<file path="src/rtl/hazard_pkg.sv">
// Shared types and constants for the hazard scoreboard: the tracked-entry layout,
// the register-file forwarding code and the parameter legality check.
package hazard_pkg;

    // Entry rd field is sized for the widest register file supported (MIPS: 32 regs).
    localparam int RD_W   = 5;
    localparam int FWD_RF = 0;

    typedef struct packed {
        logic            valid;
        logic            wr;
        logic            load;
        logic [RD_W-1:0] rd;
    } entry_t;

    function automatic bit params_legal(int reg_aw, int track, int load_ready);
        return (load_ready >= 1) && (load_ready < track) && (reg_aw >= 1) && (reg_aw <= RD_W);
    endfunction

endpackage

</file>
<file path="src/rtl/hazard_scoreboard_if.sv">
// ID-stage to hazard scoreboard bundle: operand/destination info in, stall,
// bubble and forwarding selects back out.
interface hazard_scoreboard_if #(
    parameter int REG_AW = 5,
    parameter int TRACK  = 3
);
    localparam int FW = $clog2(TRACK + 1);

    // No valid/ready pair here: id_valid_i qualifies the ID instruction every cycle,
    // and stall_o is the back-pressure (the ID instruction is only consumed when
    // id_valid_i & !stall_o & !flush_i); the answer is combinational in the same cycle.
    logic              id_valid_i;
    logic [REG_AW-1:0] id_rs_i;
    logic [REG_AW-1:0] id_rt_i;
    logic              id_use_rs_i;
    logic              id_use_rt_i;
    logic              id_wr_i;
    logic [REG_AW-1:0] id_rd_i;
    logic              id_load_i;
    logic              flush_i;
    logic              stall_o;
    logic              bubble_o;
    logic [FW-1:0]     fwd_rs_o;
    logic [FW-1:0]     fwd_rt_o;
    logic [FW-1:0]     inflight_o;

    modport master (
        output id_valid_i, id_rs_i, id_rt_i, id_use_rs_i, id_use_rt_i,
               id_wr_i, id_rd_i, id_load_i, flush_i,
        input  stall_o, bubble_o, fwd_rs_o, fwd_rt_o, inflight_o
    );

    modport slave (
        input  id_valid_i, id_rs_i, id_rt_i, id_use_rs_i, id_use_rt_i,
               id_wr_i, id_rd_i, id_load_i, flush_i,
        output stall_o, bubble_o, fwd_rs_o, fwd_rt_o, inflight_o
    );

endinterface

</file>
<file path="src/rtl/hazard_match.sv">
// Priority search of the in-flight array for one source register: youngest
// matching writer decides between forwarding from stage k and a load-use hazard.
module hazard_match
    import hazard_pkg::*;
#(
    parameter int TRACK      = 3,
    parameter int LOAD_READY = 1,
    parameter int FW         = $clog2(TRACK + 1)
) (
    input  entry_t [TRACK-1:0] entries,
    input  logic [RD_W-1:0]    src,
    input  logic               use_src,
    output logic               hit,
    output logic               hazard,
    output logic [FW-1:0]      fwd
);

    // Scan oldest to youngest so the youngest match overwrites older ones.
    always_comb begin
        hit    = 1'b0;
        hazard = 1'b0;
        fwd    = FW'(FWD_RF);
        for (int k = TRACK - 1; k >= 0; k--) begin
            if (use_src && entries[k].valid && entries[k].wr &&
                entries[k].rd == src && entries[k].rd != '0) begin
                hit = 1'b1;
                if (entries[k].load && k < LOAD_READY) begin
                    hazard = 1'b1;
                    fwd    = FW'(FWD_RF);
                end else begin
                    hazard = 1'b0;
                    fwd    = FW'(k + 1);
                end
            end
        end
    end

endmodule

</file>
<file path="src/rtl/hazard_scoreboard.sv">
// Hazard/forwarding controller: shift array of in-flight destinations, stall and
// bubble generation, inflight count. HAZARD_PERF_EN adds a saturating stall counter.
module hazard_scoreboard
    import hazard_pkg::*;
#(
    parameter int REG_AW     = 5,
    parameter int TRACK      = 3,
    parameter int LOAD_READY = 1,
    parameter int FW         = $clog2(TRACK + 1)
) (
    input  logic                clk_i,
    input  logic                rst_i,
    hazard_scoreboard_if.slave  sb
`ifdef HAZARD_PERF_EN
    ,
    output logic [15:0]         perf_stall_cnt_o
`endif
);

    if (!params_legal(REG_AW, TRACK, LOAD_READY)) begin : g_bad_params
        $error("hazard_scoreboard: need 1 <= LOAD_READY < TRACK and REG_AW <= %0d", RD_W);
    end

    entry_t [TRACK-1:0] entries;
    entry_t             new_entry;
    logic               haz_rs;
    logic               haz_rt;
    logic               hit_rs;
    logic               hit_rt;
    logic [FW-1:0]      fwd_rs;
    logic [FW-1:0]      fwd_rt;
    logic [FW-1:0]      inflight;
    logic               stall;
    logic               unused_hits;

    hazard_match #(.TRACK(TRACK), .LOAD_READY(LOAD_READY), .FW(FW)) u_match_rs (
        .entries (entries),
        .src     (RD_W'(sb.id_rs_i)),
        .use_src (sb.id_use_rs_i),
        .hit     (hit_rs),
        .hazard  (haz_rs),
        .fwd     (fwd_rs)
    );

    hazard_match #(.TRACK(TRACK), .LOAD_READY(LOAD_READY), .FW(FW)) u_match_rt (
        .entries (entries),
        .src     (RD_W'(sb.id_rt_i)),
        .use_src (sb.id_use_rt_i),
        .hit     (hit_rt),
        .hazard  (haz_rt),
        .fwd     (fwd_rt)
    );

    assign unused_hits = hit_rs ^ hit_rt;

    // A flush squashes the ID instruction, so it overrides any hazard it might have.
    assign stall       = sb.id_valid_i & (haz_rs | haz_rt) & ~sb.flush_i;
    assign sb.stall_o  = stall;
    assign sb.bubble_o = stall | sb.flush_i;
    assign sb.fwd_rs_o = fwd_rs;
    assign sb.fwd_rt_o = fwd_rt;

    always_comb begin
        new_entry       = '0;
        new_entry.valid = sb.id_valid_i & ~stall & ~sb.flush_i;
        new_entry.wr    = sb.id_wr_i;
        new_entry.load  = sb.id_load_i;
        new_entry.rd    = RD_W'(sb.id_rd_i);
    end

    // Downstream never freezes: bubbles shift through exactly like instructions.
    always_ff @(posedge clk_i or negedge rst_i) begin
        if (!rst_i) begin
            entries <= '0;
        end else begin
            entries <= {entries[TRACK-2:0], new_entry};
        end
    end

    always_comb begin
        inflight = '0;
        for (int k = 0; k < TRACK; k++) begin
            inflight = inflight + FW'(entries[k].valid);
        end
    end

    assign sb.inflight_o = inflight;

`ifdef HAZARD_PERF_EN
    always_ff @(posedge clk_i or negedge rst_i) begin
        if (!rst_i) begin
            perf_stall_cnt_o <= '0;
        end else if (stall && perf_stall_cnt_o != 16'hFFFF) begin
            perf_stall_cnt_o <= perf_stall_cnt_o + 16'd1;
        end
    end
`endif

endmodule

</file>
<file path="src/flat_wrapper.sv">
// flat-port wrapper written by rule: the top's interface ports become plain ports
module hazard_scoreboard_flat import hazard_pkg::*;
#(
    parameter int REG_AW     = 5,
    parameter int TRACK      = 3,
    parameter int LOAD_READY = 1,
    parameter int FW         = $clog2(TRACK + 1)
)
  (clk_i, rst_i, sb_id_valid_i, sb_id_rs_i, sb_id_rt_i, sb_id_use_rs_i, sb_id_use_rt_i, sb_id_wr_i, sb_id_rd_i, sb_id_load_i, sb_flush_i, sb_stall_o, sb_bubble_o, sb_fwd_rs_o, sb_fwd_rt_o, sb_inflight_o);
  hazard_scoreboard_if #(.REG_AW(REG_AW), .TRACK(TRACK)) sb_i ();
  input  logic clk_i;
  input  logic rst_i;
  input wire logic [$bits(sb_i.id_valid_i)-1:0] sb_id_valid_i;
  input wire logic [$bits(sb_i.id_rs_i)-1:0] sb_id_rs_i;
  input wire logic [$bits(sb_i.id_rt_i)-1:0] sb_id_rt_i;
  input wire logic [$bits(sb_i.id_use_rs_i)-1:0] sb_id_use_rs_i;
  input wire logic [$bits(sb_i.id_use_rt_i)-1:0] sb_id_use_rt_i;
  input wire logic [$bits(sb_i.id_wr_i)-1:0] sb_id_wr_i;
  input wire logic [$bits(sb_i.id_rd_i)-1:0] sb_id_rd_i;
  input wire logic [$bits(sb_i.id_load_i)-1:0] sb_id_load_i;
  input wire logic [$bits(sb_i.flush_i)-1:0] sb_flush_i;
  output wire logic [$bits(sb_i.stall_o)-1:0] sb_stall_o;
  output wire logic [$bits(sb_i.bubble_o)-1:0] sb_bubble_o;
  output wire logic [$bits(sb_i.fwd_rs_o)-1:0] sb_fwd_rs_o;
  output wire logic [$bits(sb_i.fwd_rt_o)-1:0] sb_fwd_rt_o;
  output wire logic [$bits(sb_i.inflight_o)-1:0] sb_inflight_o;
  assign sb_i.id_valid_i = sb_id_valid_i;
  assign sb_i.id_rs_i = sb_id_rs_i;
  assign sb_i.id_rt_i = sb_id_rt_i;
  assign sb_i.id_use_rs_i = sb_id_use_rs_i;
  assign sb_i.id_use_rt_i = sb_id_use_rt_i;
  assign sb_i.id_wr_i = sb_id_wr_i;
  assign sb_i.id_rd_i = sb_id_rd_i;
  assign sb_i.id_load_i = sb_id_load_i;
  assign sb_i.flush_i = sb_flush_i;
  assign sb_stall_o = sb_i.stall_o;
  assign sb_bubble_o = sb_i.bubble_o;
  assign sb_fwd_rs_o = sb_i.fwd_rs_o;
  assign sb_fwd_rt_o = sb_i.fwd_rt_o;
  assign sb_inflight_o = sb_i.inflight_o;
  hazard_scoreboard #(.REG_AW(REG_AW), .TRACK(TRACK), .LOAD_READY(LOAD_READY), .FW(FW)) u_core (.clk_i(clk_i), .rst_i(rst_i), .sb(sb_i));
endmodule
</file>
<file path="config.mk">
export PLATFORM = ihp-sg13g2
export DESIGN_NAME = hazard_scoreboard_flat
export DESIGN_NICKNAME = d
export VERILOG_FILES = /design/src/rtl/hazard_pkg.sv /design/src/rtl/hazard_scoreboard_if.sv /design/src/rtl/hazard_match.sv /design/src/rtl/hazard_scoreboard.sv /design/src/flat_wrapper.sv
export SDC_FILE = /design/constraint.sdc
export NUM_CORES = 1
export LEC_CHECK = 0
export BUFFER_PORTS_ARGS = -buffer_cell sg13g2_buf_2
export CORE_UTILIZATION = 40
export DETAILED_ROUTE_END_ITERATION = 7
export MAX_ROUTING_LAYER = Metal4
export PLACE_DENSITY = 0.67
export SYNTH_ARGS = -nofsm -noshare
export SYNTH_HDL_FRONTEND = slang
export SYNTH_SLANG_ARGS = --single-unit
</file>
<file path="constraint.sdc">
create_clock -name clk_i -period 1.62 [get_ports clk_i]
set_clock_uncertainty 0.15 [all_clocks]
set_input_delay 0.243 -clock clk_i [delete_from_list [all_inputs] [get_ports clk_i]]
set_output_delay 0.243 -clock clk_i [all_outputs]
set_load 0.01 [all_outputs]
</file>
==> results.txt, run 1 <==
----------------------------------------------------
[Critical path]
  Flop2flop setup slack ... 0.42 ns
  Peak per-stage delay on the critical path ... 0.21 ns
  R2r startpoint ... u_core.entries[3]
  Launching element of the worst setup path ... u_core.entries[3]
  Kind of critical path ... register to primary output
  Crit path max-delay cell type ... sg13g2_dfrbpq_2
  Worst EP arrival ... 1.21 ns
  Most frequent cell on the critical path ... sg13g2_buf_2
  Critical path startpoint category ... register
  Worst endpoint required time ... 1.23 ns
  Type of destination of the critical path ... primary output
  Highest fanout seen on the critical path ... 4
  Worst path cell trace ... xor2_1, nor4_2, nand4_1, buf_2, buf_1, mux2_1, buf_2

[STA]
  Unrepaired setup endpoints after global routing ... true
  Pins over their fanout limit ... 0
  Peak clock frequency supported by timing ... 623 MHz
  Worst Max-Slew Pin Slew ... 0.226 ns
  Period utilisation layout ... 99.1%
  Final period demand of the worst path ... 1.61 ns
  Remaining max-slew budget at the tightest pin ... 91.0%
  Final-report max-slew violation count ... 0
  Hold Vio Cnt, Final ... 0
  Setup Total Neg Slack ... 0 ns
  Total setup violations reported at the end of the flow ... 0

[Floorplan]
  Die span in x ... 105 um
  Die ar. ... 0.0110 mm^2
  Starting utilization of the core area ... 41.5%
  Area of the core region ... 0.00470 mm^2
  Tap cells ... 0
  Die height ... 105 um
  Num ports ... 31
  # rows ... 18

[Routing]
  Avg WL per Cell ... 24.2 um
  Number of iterations in the first detailed-routing pass ... 4
  Overall via count from detail_route ... 832
  DRT iter0 DRCs ... 28
  DRT Metal2 WL ... 2250 um
  DR vias/cell ... 5.37
  Final ANT Viol Nets ... 0
  WL Metal3 ... 1480 um
  Metal4 Routed Length ... 17 um
  Remaining DRCs ... 0
  Total detailed-routing wirelength ... 3750 um

[Synthesis]
  Mean instance size in the synthesized netlist ... 20.5 um^2
  Number of distinct library cells after synthesis ... 18
  Proportion of synthesized chip area in sequential cells ... 55.3%
  Synth warn ... 1
  Synthesized Nets ... 118
  Synthesis-stage register bit count ... 22
  Post-Syn Area ... 0.00195 mm^2
  Post-Synthesis Cells ... 95

[Pwr]
  Switching Power ... 0.000178 W
  Int Pwr ... 0.000872 W
  Total design power ... 0.00105 W
  Part of the total power dissipated in combinational logic ... 10.5%
  Static Leakage ... 145 nW
  Largest voltage drop on the vdd net ... 3.88 mV
  Switching share of total power ... 16.9%
  Share of power burned in the clock network ... 16.8%
  Sequential Power Share ... 72.7%
  Power density cells ... 406 mW/mm^2

[Finish]
  Diodes inserted ... 0
  Post-layout nets ... 178
  Largest register by flop count ... u_core.entries
  Design Area, Final ... 0.00258 mm^2
  Max FFs per register ... 22
  Largest registers ... u_core.entries: 22 flops
  Share of final-layout standard cells stronger than drive strength 1 ... 35.5%
  Signed area change from the synthesized netlist to the final layout ... 32.5%

[GRT]
  Global-route track usage on Metal4 ... 0%
  Global-route layer with the greatest usage ... Metal2
  First-pass GRT wire length ... 6100 um
  Initial antenna violation count ... 0
  Pin count of the biggest net entering global routing ... 9
  Number of global-route vias before repair ... 935
  Metal3 Track Usage GR ... 7.25%
  Combined global-route utilization of all metal layers ... 7.21%
  Overflow left after global routing ... 0
  Fraction of Metal2 tracks used by global routing ... 14.4%

[Place]
  Dpl hpwl ... 3020 um
  Placement-stage cell area ... 0.00229 mm^2
  Placer's final routability congestion estimate ... 0.585
  Total of buffers placed on input and output ports ... 30

[Clocking]
  TritonCTS Sinks ... 22
  CTS tree ... done
  Number of levels in the clock H-tree ... 2
  CTS Buf Count ... 5
  Clock slew at reported path FFs ... 0.06 ns
  Library cell used as clock root buffer ... sg13g2_buf_2
  Clock network latency to the later pin of the worst-skew pair ... 0.20 ns
  Clock tree buffer depth ... 2

[Worst hold path]
  Worst min path class ... register to register
  Worst min-delay path startpoint ... u_core.entries[14]

[Outcome]
  Result of the run ... finished clean

[Run]
  Number of violations of the max-capacitance limit ... 0

----------------------------------------------------
-- routing by layer --
layer / vias up / share of wire (%)
Metal1: 462 / -
Metal2: 362 / 60
Metal3: 8 / 40
Metal4: 0 / 0.45
Metal5: - / 0
-- cell families (layout without fill, tap and decap cells) --
logic type / Yosys count / count (layout) / synth area share, %
flops: 22 / 22 / 55.3
simple gates: 25 / 25 / 13.7
buf+inv: 6 / 66 / 1.67
compound gates: 9 / 9 / 4.65
xor+xnor: 32 / 32 / 23.8
mux: 1 / 1 / 0.930
-- cell usage after synthesis, drive strengths merged --
| cell | number | share of area (%) |
|---|---|---|
| xor2 | 24 | 18 |
| dfrbpq | 22 | 55 |
| nor4 | 9 | 5.6 |
| xnor2 | 8 | 6.0 |
| a21oi | 6 | 3.1 |
| inv | 6 | 1.7 |
| nand4 | 4 | 2.2 |
| nand2 | 3 | 1.1 |
| nor2b | 3 | 1.4 |
| and4 | 2 | 1.5 |
| nor2 | 2 | 0.74 |
| o21ai | 2 | 0.93 |
| a21o | 1 | 0.65 |
| and2 | 1 | 0.47 |
| mux2 | 1 | 0.93 |
| nand3b | 1 | 0.65 |
-- power groups by stage --
stage / registers (W) / logic, W / clock network [W]
finish: 0.000763 / 0.000111 / 0.000176
global route: 0.000763 / 0.000121 / 0.000207
CTS: 0.000759 / 0.000107 / 0.000182
detailed placement: 0.000769 / 0.0000950 / 0
global placement: 0.000768 / 0.0000921 / 0
floorplan: 0.000764 / 0.0000474 / 0
-- path summary, 6_finish.rpt --
path,endpoint,depth (start not counted)
setup / recovery,sb_fwd_rs_o[0],7
hold / removal,u_core.entries[22],0
setup reg to reg,u_core.entries[7],7
hold reg to reg,u_core.entries[22],0
max in group asynchronous,u_core.entries[10],2
min in group asynchronous,u_core.entries[8],1
-- repair_timing --
item                                   CTS  global route
gates cloned                             0             0
gates resized for setup                  6            11
hold buffers                             7             0
setup endpoints to repair                5             6
setup buffers                            4             3
endpoints found under the hold margin    7             0
pin swaps                                4             7
-- critical path: cells and delay by family (launching register included) --
kind                   cells  cell delay [ns]
XOR/XNOR                   1             0.11
buffers and inverters      3             0.26
flip-flops                 1             0.21
multiplexers               1             0.13
AND/OR/NAND/NOR            2             0.30
-- cell usage in the layout (no fill, tap or decap) --
cell type	netlist	final
sg13g2_a21o_1	1	1
sg13g2_a21oi_1	5	4
sg13g2_a21oi_2	1	2
sg13g2_and2_1	1	1
sg13g2_and4_1	2	2
sg13g2_buf_1	0	13
sg13g2_buf_2	0	38
sg13g2_dfrbpq_1	22	14
sg13g2_dfrbpq_2	0	8
sg13g2_dlygate4sd3_1	0	7
sg13g2_inv_1	6	7
sg13g2_inv_2	0	1
sg13g2_mux2_1	1	1
sg13g2_nand2_1	3	3
sg13g2_nand3b_1	1	1
sg13g2_nand4_1	4	4
sg13g2_nor2_1	2	2
sg13g2_nor2b_1	3	2
sg13g2_nor2b_2	0	1
sg13g2_nor4_1	8	4
sg13g2_nor4_2	1	5
sg13g2_o21ai_1	2	2
sg13g2_xnor2_1	8	8
sg13g2_xor2_1	24	24
-- through the flow --
| stage | worst slack [ns] | utilization, % | hold slack (ns) | instances |
|---|---|---|---|---|
| final | 0.0149 | 54.9 | 0.0634 | 155 |
| after global routing | -0.0959 | 54.9 | 0.0702 | 155 |
| after CTS | 0.00295 | 53.5 | 0.0650 | 152 |
| after detailed placement | 0.0287 | 48.6 | 0.0471 | 134 |
| after global placement | 0.0360 | 48.6 | 0.0451 | 134 |
| after floorplan | 0.283 | - | 0.0432 | 95 |
-- final cells by class --
type / count / area [um^2]
Clock buffer: 5 / 45.4
Fill cell: 270 / 2120
Inverter: 6 / 34.5
Timing Repair Buffer: 53 / 508
Clock inverter: 2 / 10.9
Sequential cell: 22 / 1090
Multi-Input combinational cell: 67 / 893
(Power assumes the default switching activity.)
==> inputs of run 2 (changes only) <==
--- a/config.mk
+++ b/config.mk
@@ -5,11 +5,13 @@
 export SDC_FILE = /design/constraint.sdc
 export NUM_CORES = 1
 export LEC_CHECK = 0
+export ABC_AREA = 1
 export BUFFER_PORTS_ARGS = -buffer_cell sg13g2_buf_2
+export CORE_MARGIN = 24
 export CORE_UTILIZATION = 40
 export DETAILED_ROUTE_END_ITERATION = 7
 export MAX_ROUTING_LAYER = Metal4
-export PLACE_DENSITY = 0.67
+export PLACE_DENSITY = 0.65
 export SYNTH_ARGS = -nofsm -noshare
 export SYNTH_HDL_FRONTEND = slang
 export SYNTH_SLANG_ARGS = --single-unit
==> results.txt, run 2 <==
----------------------------------------------------
[Critical path]
  Reg-to-reg critical path endpoint ... u_core.entries[7] (unchanged)
  Crit path max-delay cell type ... sg13g2_dfrbpq_1 (was sg13g2_dfrbpq_2)
  Flop2flop setup slack ... 0.63 ns (was 0.42 ns)
  Buf+Inv Stages, Crit Path ... 1 (was 3)
  Worst endpoint required time ... 1.23 ns (about the same)
  R2r startpoint ... u_core.entries[7] (was u_core.entries[3])
  CP Depth ... 9 (was 7)
  Critical path startpoint category ... register (unchanged)
  Most frequent cell on the critical path ... sg13g2_nand2_2 (was sg13g2_buf_2)
  R2R cell count ... 7 (unchanged)
  Largest delay contributor family on the critical path ... simple AND/OR/NAND/NOR gates (unchanged)
  Type of destination of the critical path ... primary output (unchanged)
  Worst path cell trace ... nand2_2, nor2b_1, nand2_1, nor2_2, nand3_1, nand2_2, nand2_2, nor2b_2, buf_2 (was xor2_1, nor4_2, nand4_1, buf_2, buf_1, mux2_1, buf_2)
  Worst EP arrival ... 1.08 ns (was 1.21 ns)
  Peak per-stage delay on the critical path ... 0.22 ns (was 0.21 ns)
  Highest fanout seen on the critical path ... 4 (unchanged)
  Kind of critical path ... register to primary output (unchanged)

[Finish]
  Layout Utilization ... 51.2% (was 54.9%)
  Signed area change from the synthesized netlist to the final layout ... 20.0% (was 32.5%)
  Post-layout nets ... 220 (was 178)
  Fillcell total ... 328 (was 270)
  Largest registers ... u_core.entries: 22 flops (unchanged)
  Largest register by flop count ... u_core.entries (unchanged)
  Commonest cells after routing, fill and taps aside ... sg13g2_buf_2, sg13g2_nand2_1, sg13g2_dfrbpq_1 (was sg13g2_buf_2, sg13g2_xor2_1, sg13g2_dfrbpq_1)
  Most common cell after layout, fill and taps aside ... sg13g2_buf_2 (unchanged)
  Diodes inserted ... 0 (unchanged)
  Share of final-layout standard cells stronger than drive strength 1 ... 23.4% (was 35.5%)
  Max FFs per register ... 22 (unchanged)

[Floorplan]
  Die ar. ... 0.0155 mm^2 (was 0.0110 mm^2)
  # rows ... 19 (was 18)
  Tap cells ... 0 (unchanged)
  Num ports ... 31 (unchanged)
  Area of the core region ... 0.00548 mm^2 (was 0.00470 mm^2)
  Die span in x ... 124 um (was 105 um)
  Die height ... 124 um (was 105 um)
  Starting utilization of the core area ... 42.6% (was 41.5%)

[Pwr]
  Largest voltage drop on the vdd net ... 3.26 mV (was 3.88 mV)
  Power density cells ... 405 mW/mm^2 (was 406 mW/mm^2)
  Sequential Power Share ... 67.4% (was 72.7%)
  Switching share of total power ... 17.8% (was 16.9%)
  Share of power burned in the clock network ... 21.0% (was 16.8%)
  Part of the total power dissipated in combinational logic ... 11.6% (was 10.5%)
  Int Pwr ... 0.000932 W (was 0.000872 W)
  Static Leakage ... 181 nW (was 145 nW)
  Switching Power ... 0.000203 W (was 0.000178 W)

[Routing]
  Final ANT Viol Nets ... 0 (unchanged)
  WL Metal3 ... 1890 um (was 1480 um)
  Remaining DRCs ... 0 (unchanged)
  Overall via count from detail_route ... 1,065 (was 832)
  Avg WL per Cell ... 23.9 um (was 24.2 um)
  DRT Metal2 WL ... 2710 um (was 2250 um)
  Number of iterations in the first detailed-routing pass ... 4 (unchanged)
  Total detailed-routing wirelength ... 4710 um (was 3750 um)
  DR vias/cell ... 5.41 (was 5.37)
  Metal4 Routed Length ... 111 um (was 17 um)
  DRT iter0 DRCs ... 60 (was 28)

[Synthesis]
  Synth warn ... 1 (unchanged)
  Proportion of synthesized chip area in sequential cells ... 46.1% (was 55.3%)
  Primary FF master, synth ... sg13g2_dfrbpq_1 (unchanged)
  Post-Synthesis Cells ... 152 (was 95)
  Mean instance size in the synthesized netlist ... 15.4 um^2 (was 20.5 um^2)
  Area leader, netlist ... sg13g2_dfrbpq_1 (unchanged)
  Number of distinct library cells after synthesis ... 20 (was 18)
  Most common library cells after synthesis ... sg13g2_nand2_1, sg13g2_dfrbpq_1, sg13g2_xnor2_1 (was sg13g2_xor2_1, sg13g2_dfrbpq_1, sg13g2_nor4_1, sg13g2_xnor2_1, sg13g2_inv_1)
  Most frequently used cell type in the post-synthesis netlist ... sg13g2_nand2_1 (was sg13g2_xor2_1)
  Synthesis-stage register bit count ... 22 (unchanged)
  Leading post-synthesis cells by cell area ... sg13g2_dfrbpq_1, sg13g2_xnor2_1, sg13g2_xor2_1 (was sg13g2_dfrbpq_1, sg13g2_xor2_1, sg13g2_xnor2_1)
  Share of the synthesized area in the top cell type ... 46.1% (was 55.3%)
  Synthesized Nets ... 175 (was 118)
  Post-Syn Area ... 0.00234 mm^2 (was 0.00195 mm^2)

[GRT]
  Overflow left after global routing ... 0 (unchanged)
  Number of global-route vias before repair ... 1,166 (was 935)
  Combined global-route utilization of all metal layers ... 6.44% (was 7.21%)
  Initial antenna violation count ... 0 (unchanged)
  Pin count of the biggest net entering global routing ... 9 (unchanged)
  First-pass GRT wire length ... 7760 um (was 6100 um)

[STA]
  Pins over their fanout limit ... 0 (unchanged)
  Remaining max-slew budget at the tightest pin ... 90.8% (was 91.0%)
  Total setup violations reported at the end of the flow ... 0 (unchanged)
  Period utilisation layout ... 91.2% (was 99.1%)
  Final period demand of the worst path ... 1.48 ns (was 1.61 ns)
  Peak clock frequency supported by timing ... 677 MHz (was 623 MHz)
  Setup Total Neg Slack ... 0 ns (unchanged)
  Worst Max-Slew Pin Slew ... 0.231 ns (was 0.226 ns)
  Hold Vio Cnt, Final ... 0 (unchanged)
  Final-report max-slew violation count ... 0 (unchanged)
  Unrepaired setup endpoints after global routing ... false (was true)

[Clocking]
  Number of levels in the clock H-tree ... 2 (unchanged)
  TritonCTS Sinks ... 22 (unchanged)
  Library cell used as clock root buffer ... sg13g2_buf_4 (was sg13g2_buf_2)
  Clock tree buffer depth ... 2 (unchanged)
  Clock network latency to the later pin of the worst-skew pair ... 0.20 ns (about the same)
  Post-CTS setup buffers ... 0 (was 4)
  CTS tree ... done (unchanged)
  Clock slew at reported path FFs ... 0.04 ns (was 0.06 ns)
  CTS Buf Count ... 5 (unchanged)

[Place]
  Dpl hpwl ... 3920 um (was 3020 um)
  Total of buffers placed on input and output ports ... 30 (unchanged)
  Placer's final routability congestion estimate ... 0.612 (was 0.585)

[Worst hold path]
  Min-Delay Endpoint ... u_core.entries[7] (was u_core.entries[22])
  Number of stages on the worst hold path ... 2 (was 0)
  Worst min path class ... primary input to register (was register to register)
  Worst min-delay path startpoint ... sb_flush_i (was u_core.entries[14])

[Outcome]
  Result of the run ... finished clean (unchanged)

[Run]
  Number of violations of the max-capacitance limit ... 0 (unchanged)

----------------------------------------------------
[run 2: cell count changes after synthesis, sizes merged, moves of 4 or more]
cell    before  now
xnor2        8   17
nand4        4    0
nand2b       0    5
nor2         2   18
nand2        3   26
nand3        0   11
nor3         0    6
inv          6   16
nor4         9    0
xor2        24   13
[run 2: worst register-to-register path, stage delays in order (launching register included)]
cell             delay (ns)
sg13g2_dfrbpq_1        0.22
sg13g2_nand2_2         0.07
sg13g2_nor2b_1         0.07
sg13g2_nand2_1         0.08
sg13g2_nor2_2          0.07
sg13g2_nand3_1         0.11
sg13g2_nand2_2         0.07
sg13g2_nor3_1          0.04
[run 2: kinds of logic after synthesis]
family,after synthesis,synth area share (%)
buf+inv,17,4.81
simple gates,73,26.0
compound gates,10,4.42
flops,22,46.1
xor+xnor,30,18.6
[run 2: how the worst max path moves through the flow]
stage	endpoint	start	slack (ns)
2_1_floorplan	sb_stall_o	sb_id_rs_i[1]	0.47
3_3_place_gp	sb_stall_o	sb_id_rt_i[2]	0.27
3_5_place_dp	sb_stall_o	sb_id_rt_i[2]	0.24
4_1_cts	sb_stall_o	u_core.entries[2]	0.09
5_1_grt	sb_stall_o	u_core.entries[7]	0.002
6_report	sb_stall_o	u_core.entries[7]	0.14
[run 2: routing by layer]
metal / up-vias / part of all wire, % / global-route usage, %
Metal5: - / 0 / -
Metal4: 0 / 2.4 / 0
Metal3: 24 / 40 / 6.45
Metal2: 458 / 57 / 12.9
Metal1: 583 / - / -
[run 2: through the flow]
| step | hold WS (ns) | worst slack [ns] | power (W) | cell area, um^2 | instances |
|---|---|---|---|---|---|
| floorplan | 0.0432 | 0.474 | 0.000838 | 2340 | 152 |
| global placement | 0.0466 | 0.273 | 0.000887 | 2600 | 183 |
| detailed placement | 0.0473 | 0.239 | 0.000893 | 2600 | 183 |
| CTS | 0.0124 | 0.0930 | 0.00114 | 2800 | 197 |
| global route | 0.0117 | 0.00250 | 0.00118 | 2810 | 197 |
| finish | 0.0197 | 0.143 | 0.00113 | 2810 | 197 |
[run 2: power by group through the flow]
stage / clock [W] / sequential [W] / combinational (W)
after CTS: 0.000245 / 0.000763 / 0.000132
after global routing: 0.000267 / 0.000767 / 0.000148
after detailed placement: 0 / 0.000771 / 0.000122
after floorplan: 0 / 0.000765 / 0.0000726
after global placement: 0 / 0.000771 / 0.000116
final: 0.000239 / 0.000764 / 0.000132
[run 2: final cells by class]
type / count / area, um^2 / area share (%)
Clock buffer: 5 / 72.6 / 2.59
Clock inverter: 2 / 10.9 / 0.388
Timing Repair Buffer: 39 / 401 / 14.3
Inverter: 16 / 88.9 / 3.17
Sequential cell: 22 / 1080 / 38.6
Multi-Input combinational cell: 113 / 1150 / 41.0
[run 2: what timing repair did]
action / CTS / global route
endpoints found under the setup margin: 0 / 3
hold buffers: 7 / 0
gates resized for setup: 0 / 3
hold endpoints to repair: 7 / 0
==> inputs of run 3 (changes only) <==
--- a/config.mk
+++ b/config.mk
@@ -11,7 +11,8 @@
 export CORE_UTILIZATION = 40
 export DETAILED_ROUTE_END_ITERATION = 7
 export MAX_ROUTING_LAYER = Metal4
-export PLACE_DENSITY = 0.65
+export PLACE_DENSITY = 0.64
 export SYNTH_ARGS = -nofsm -noshare
 export SYNTH_HDL_FRONTEND = slang
+export SYNTH_HIERARCHICAL = 1
 export SYNTH_SLANG_ARGS = --single-unit
==> constraint.sdc (replaced) <==
create_clock -name clk_i -period 1.62 [get_ports clk_i]
set_clock_uncertainty 0.15 [all_clocks]
set_input_delay 0.324 -clock clk_i [delete_from_list [all_inputs] [get_ports clk_i]]
set_output_delay 0.324 -clock clk_i [all_outputs]
set_load 0.01 [all_outputs]
==> results.txt, run 3 <==
----------------------------------------------------
[GRT]
  Number of global-route vias before repair ... 1,246 (was 1,166)
  Pin count of the biggest net entering global routing ... 9 (unchanged)
  Overflow left after global routing ... 0 (unchanged)
  Initial antenna violation count ... 0 (unchanged)
  First-pass GRT wire length ... 7710 um (was 7760 um)
  Combined global-route utilization of all metal layers ... 6.14% (was 6.44%)

[Critical path]
  Worst EP arrival ... 1.15 ns (was 1.08 ns)
  R2R cell count ... 10 (was 7)
  Worst endpoint required time ... 1.15 ns (was 1.23 ns)
  Flop2flop setup slack ... 0.47 ns (was 0.63 ns)
  Type of destination of the critical path ... primary output (unchanged)
  Reg-to-reg critical path endpoint ... u_core/entries[7] (was u_core.entries[7])
  Critical path startpoint category ... register (unchanged)
  Highest fanout seen on the critical path ... 6 (was 4)
  Kind of critical path ... register to primary output (unchanged)
  R2r startpoint ... u_core/entries[1] (was u_core.entries[7])
  Critical path endpoint ... sb_stall_o (unchanged)
  Launching element of the worst setup path ... u_core/entries[1] (was u_core.entries[7])

[STA]
  Remaining max-slew budget at the tightest pin ... 91.4% (was 90.8%)
  Hold Vio Cnt, Final ... 0 (unchanged)
  Worst Max-Slew Pin Slew ... 0.215 ns (was 0.231 ns)
  Final-report max-slew violation count ... 0 (unchanged)
  Setup Total Neg Slack ... -0.00639 ns (was 0 ns)
  Period utilisation layout ... 100% (was 91.2%)
  Peak clock frequency supported by timing ... 615 MHz (was 677 MHz)
  Unrepaired setup endpoints after global routing ... true (was false)
  Final period demand of the worst path ... 1.63 ns (was 1.48 ns)
  Total setup violations reported at the end of the flow ... 1 (was 0)
  Pins over their fanout limit ... 0 (unchanged)
  Worst Setup Slack, final ... -0.00639 ns (was 0.143 ns)

[Synthesis]
  Synth warn ... 6 (was 1)
  Post-Synthesis Cells ... 180 (was 152)
  Mean instance size in the synthesized netlist ... 13.8 um^2 (was 15.4 um^2)
  Synthesized Nets ... 203 (was 175)
  Post-Syn Area ... 0.00248 mm^2 (was 0.00234 mm^2)

[Finish]
  Largest register by flop count ... u_core/entries (was u_core.entries)
  Signed area change from the synthesized netlist to the final layout ... 20.2% (was 20.0%)
  Diodes inserted ... 0 (unchanged)
  Max FFs per register ... 22 (unchanged)
  Share of final-layout standard cells stronger than drive strength 1 ... 31.8% (was 23.4%)
  Largest registers ... u_core/entries: 22 flops (was u_core.entries: 22 flops)
  Commonest cells after routing, fill and taps aside ... sg13g2_nand2_1, sg13g2_buf_2, sg13g2_nor2_1 (was sg13g2_buf_2, sg13g2_nand2_1, sg13g2_dfrbpq_1)
  Layout Utilization ... 50.2% (was 51.2%)
  Post-layout nets ... 256 (was 220)
  Most common cell after layout, fill and taps aside ... sg13g2_nand2_1 (was sg13g2_buf_2)
  Fillcell total ... 385 (was 328)
  Cell Count, Final, Fillers Out ... 233 (was 197)

[Routing]
  Number of iterations in the first detailed-routing pass ... 4 (unchanged)
  Final ANT Viol Nets ... 0 (unchanged)
  Overall via count from detail_route ... 1,187 (was 1,065)
  DRT iter0 DRCs ... 56 (was 60)
  Total detailed-routing wirelength ... 4890 um (was 4710 um)
  Avg WL per Cell ... 21.0 um (was 23.9 um)
  DR vias/cell ... 5.09 (was 5.41)
  Remaining DRCs ... 0 (unchanged)

[Pwr]
  Largest voltage drop on the vdd net ... 3.32 mV (was 3.26 mV)
  Power density cells ... 383 mW/mm^2 (was 405 mW/mm^2)
  Static Leakage ... 194 nW (was 181 nW)

[Worst hold path]
  Worst min path class ... primary input to register (unchanged)
  Number of stages on the worst hold path ... 1 (was 2)

[Clocking]
  CTS Buf Count ... 5 (unchanged)
  Clock tree buffer depth ... 2 (unchanged)
  CTS tree ... done (unchanged)
  Clock network latency to the later pin of the worst-skew pair ... 0.19 ns (was 0.20 ns)
  Number of levels in the clock H-tree ... 2 (unchanged)
  Hold-fix buffer count after cts ... 0 (was 7)
  Library cell used as clock root buffer ... sg13g2_buf_4 (unchanged)
  TritonCTS Sinks ... 22 (unchanged)
  Clock slew at reported path FFs ... 0.05 ns (was 0.04 ns)

[Place]
  Dpl hpwl ... 3980 um (was 3920 um)
  Placed instance count ... 218 (was 183)
  Pre-CTS setup slack ... -0.0127 ns (was 0.239 ns)
  Total of buffers placed on input and output ports ... 30 (unchanged)
  Placer's final routability congestion estimate ... 0.633 (was 0.612)

[Floorplan]
  Num ports ... 31 (unchanged)
  Tap cells ... 0 (unchanged)
  # rows ... 20 (was 19)
  Starting utilization of the core area ... 41.7% (was 42.6%)
  Die ar. ... 0.0161 mm^2 (was 0.0155 mm^2)
  Die span in x ... 127 um (was 124 um)
  Area of the core region ... 0.00595 mm^2 (was 0.00548 mm^2)
  Die height ... 127 um (was 124 um)

[Outcome]
  Failing checks ... negative setup slack
  Result of the run ... finished, violations left (was finished clean)

[Run]
  Number of violations of the max-capacitance limit ... 0 (unchanged)

----------------------------------------------------
## run 3: worst min-delay path by stage
stage                    endpoint          startpoint
2_1_floorplan  u_core/entries[22]  u_core/entries[14]
3_3_place_gp   u_core/entries[22]  u_core/entries[14]
3_5_place_dp   u_core/entries[22]  u_core/entries[14]
4_1_cts         u_core/entries[3]       sb_id_rd_i[3]
5_1_grt         u_core/entries[6]          sb_id_wr_i
6_report        u_core/entries[2]       sb_id_rd_i[2]
## run 3: layer usage
layer	wire (um)	vias up	GRT usage (%)	part of all wire [%]
Metal1	-	677	-	-
Metal2	2560	497	10.4	52
Metal3	2280	13	7.59	47
Metal4	50	0	0	1.0
Metal5	0	-	-	0
## run 3: where the power goes
part           switching [W]  internal, W
logic              0.0000661    0.0000606
registers          0.0000220     0.000748
clock network       0.000128     0.000118
## run 3: final cells by class
cell class                      count  area, um^2  share of cell area [%]
Clock inverter                      2        10.9                   0.365
Sequential cell                    22        1090                    36.7
Inverter                           22         154                    5.17
Clock buffer                        5        72.6                    2.43
Timing Repair Buffer               46         390                    13.1
Multi-Input combinational cell    136        1260                    42.3
## run 3: what timing repair did
item / in CTS / in global routing
pin swaps: 3 / 4
setup endpoints to repair: 3 / 6
resized for setup: 7 / 6
cloned: 0 / 0
setup buffers: 3 / 7
endpoints found under the hold margin: 0 / 0
## run 3: worst max-delay path, stage by stage (launching register included)
cell and delay [ns]:
sg13g2_dfrbpq_2 0.21, sg13g2_buf_1 0.08, sg13g2_a21oi_2 0.07, sg13g2_nand2_2 0.07, sg13g2_nor2_2 0.06, sg13g2_nand3_1 0.13
sg13g2_nor2_2 0.09, sg13g2_o21ai_1 0.10, sg13g2_nor2_1 0.06, sg13g2_buf_2 0.09
## run 3: stage by stage
stage / power [W] / instance area, um^2 / hold slack (ns)
after floorplan: 0.000836 / 2480 / 0.0486
after global routing: 0.00119 / 2980 / 0.0475
after global placement: 0.000893 / 2810 / 0.0579
after CTS: 0.00114 / 2940 / 0.0579
final: 0.00114 / 2980 / 0.0646
after detailed placement: 0.000895 / 2810 / 0.0571
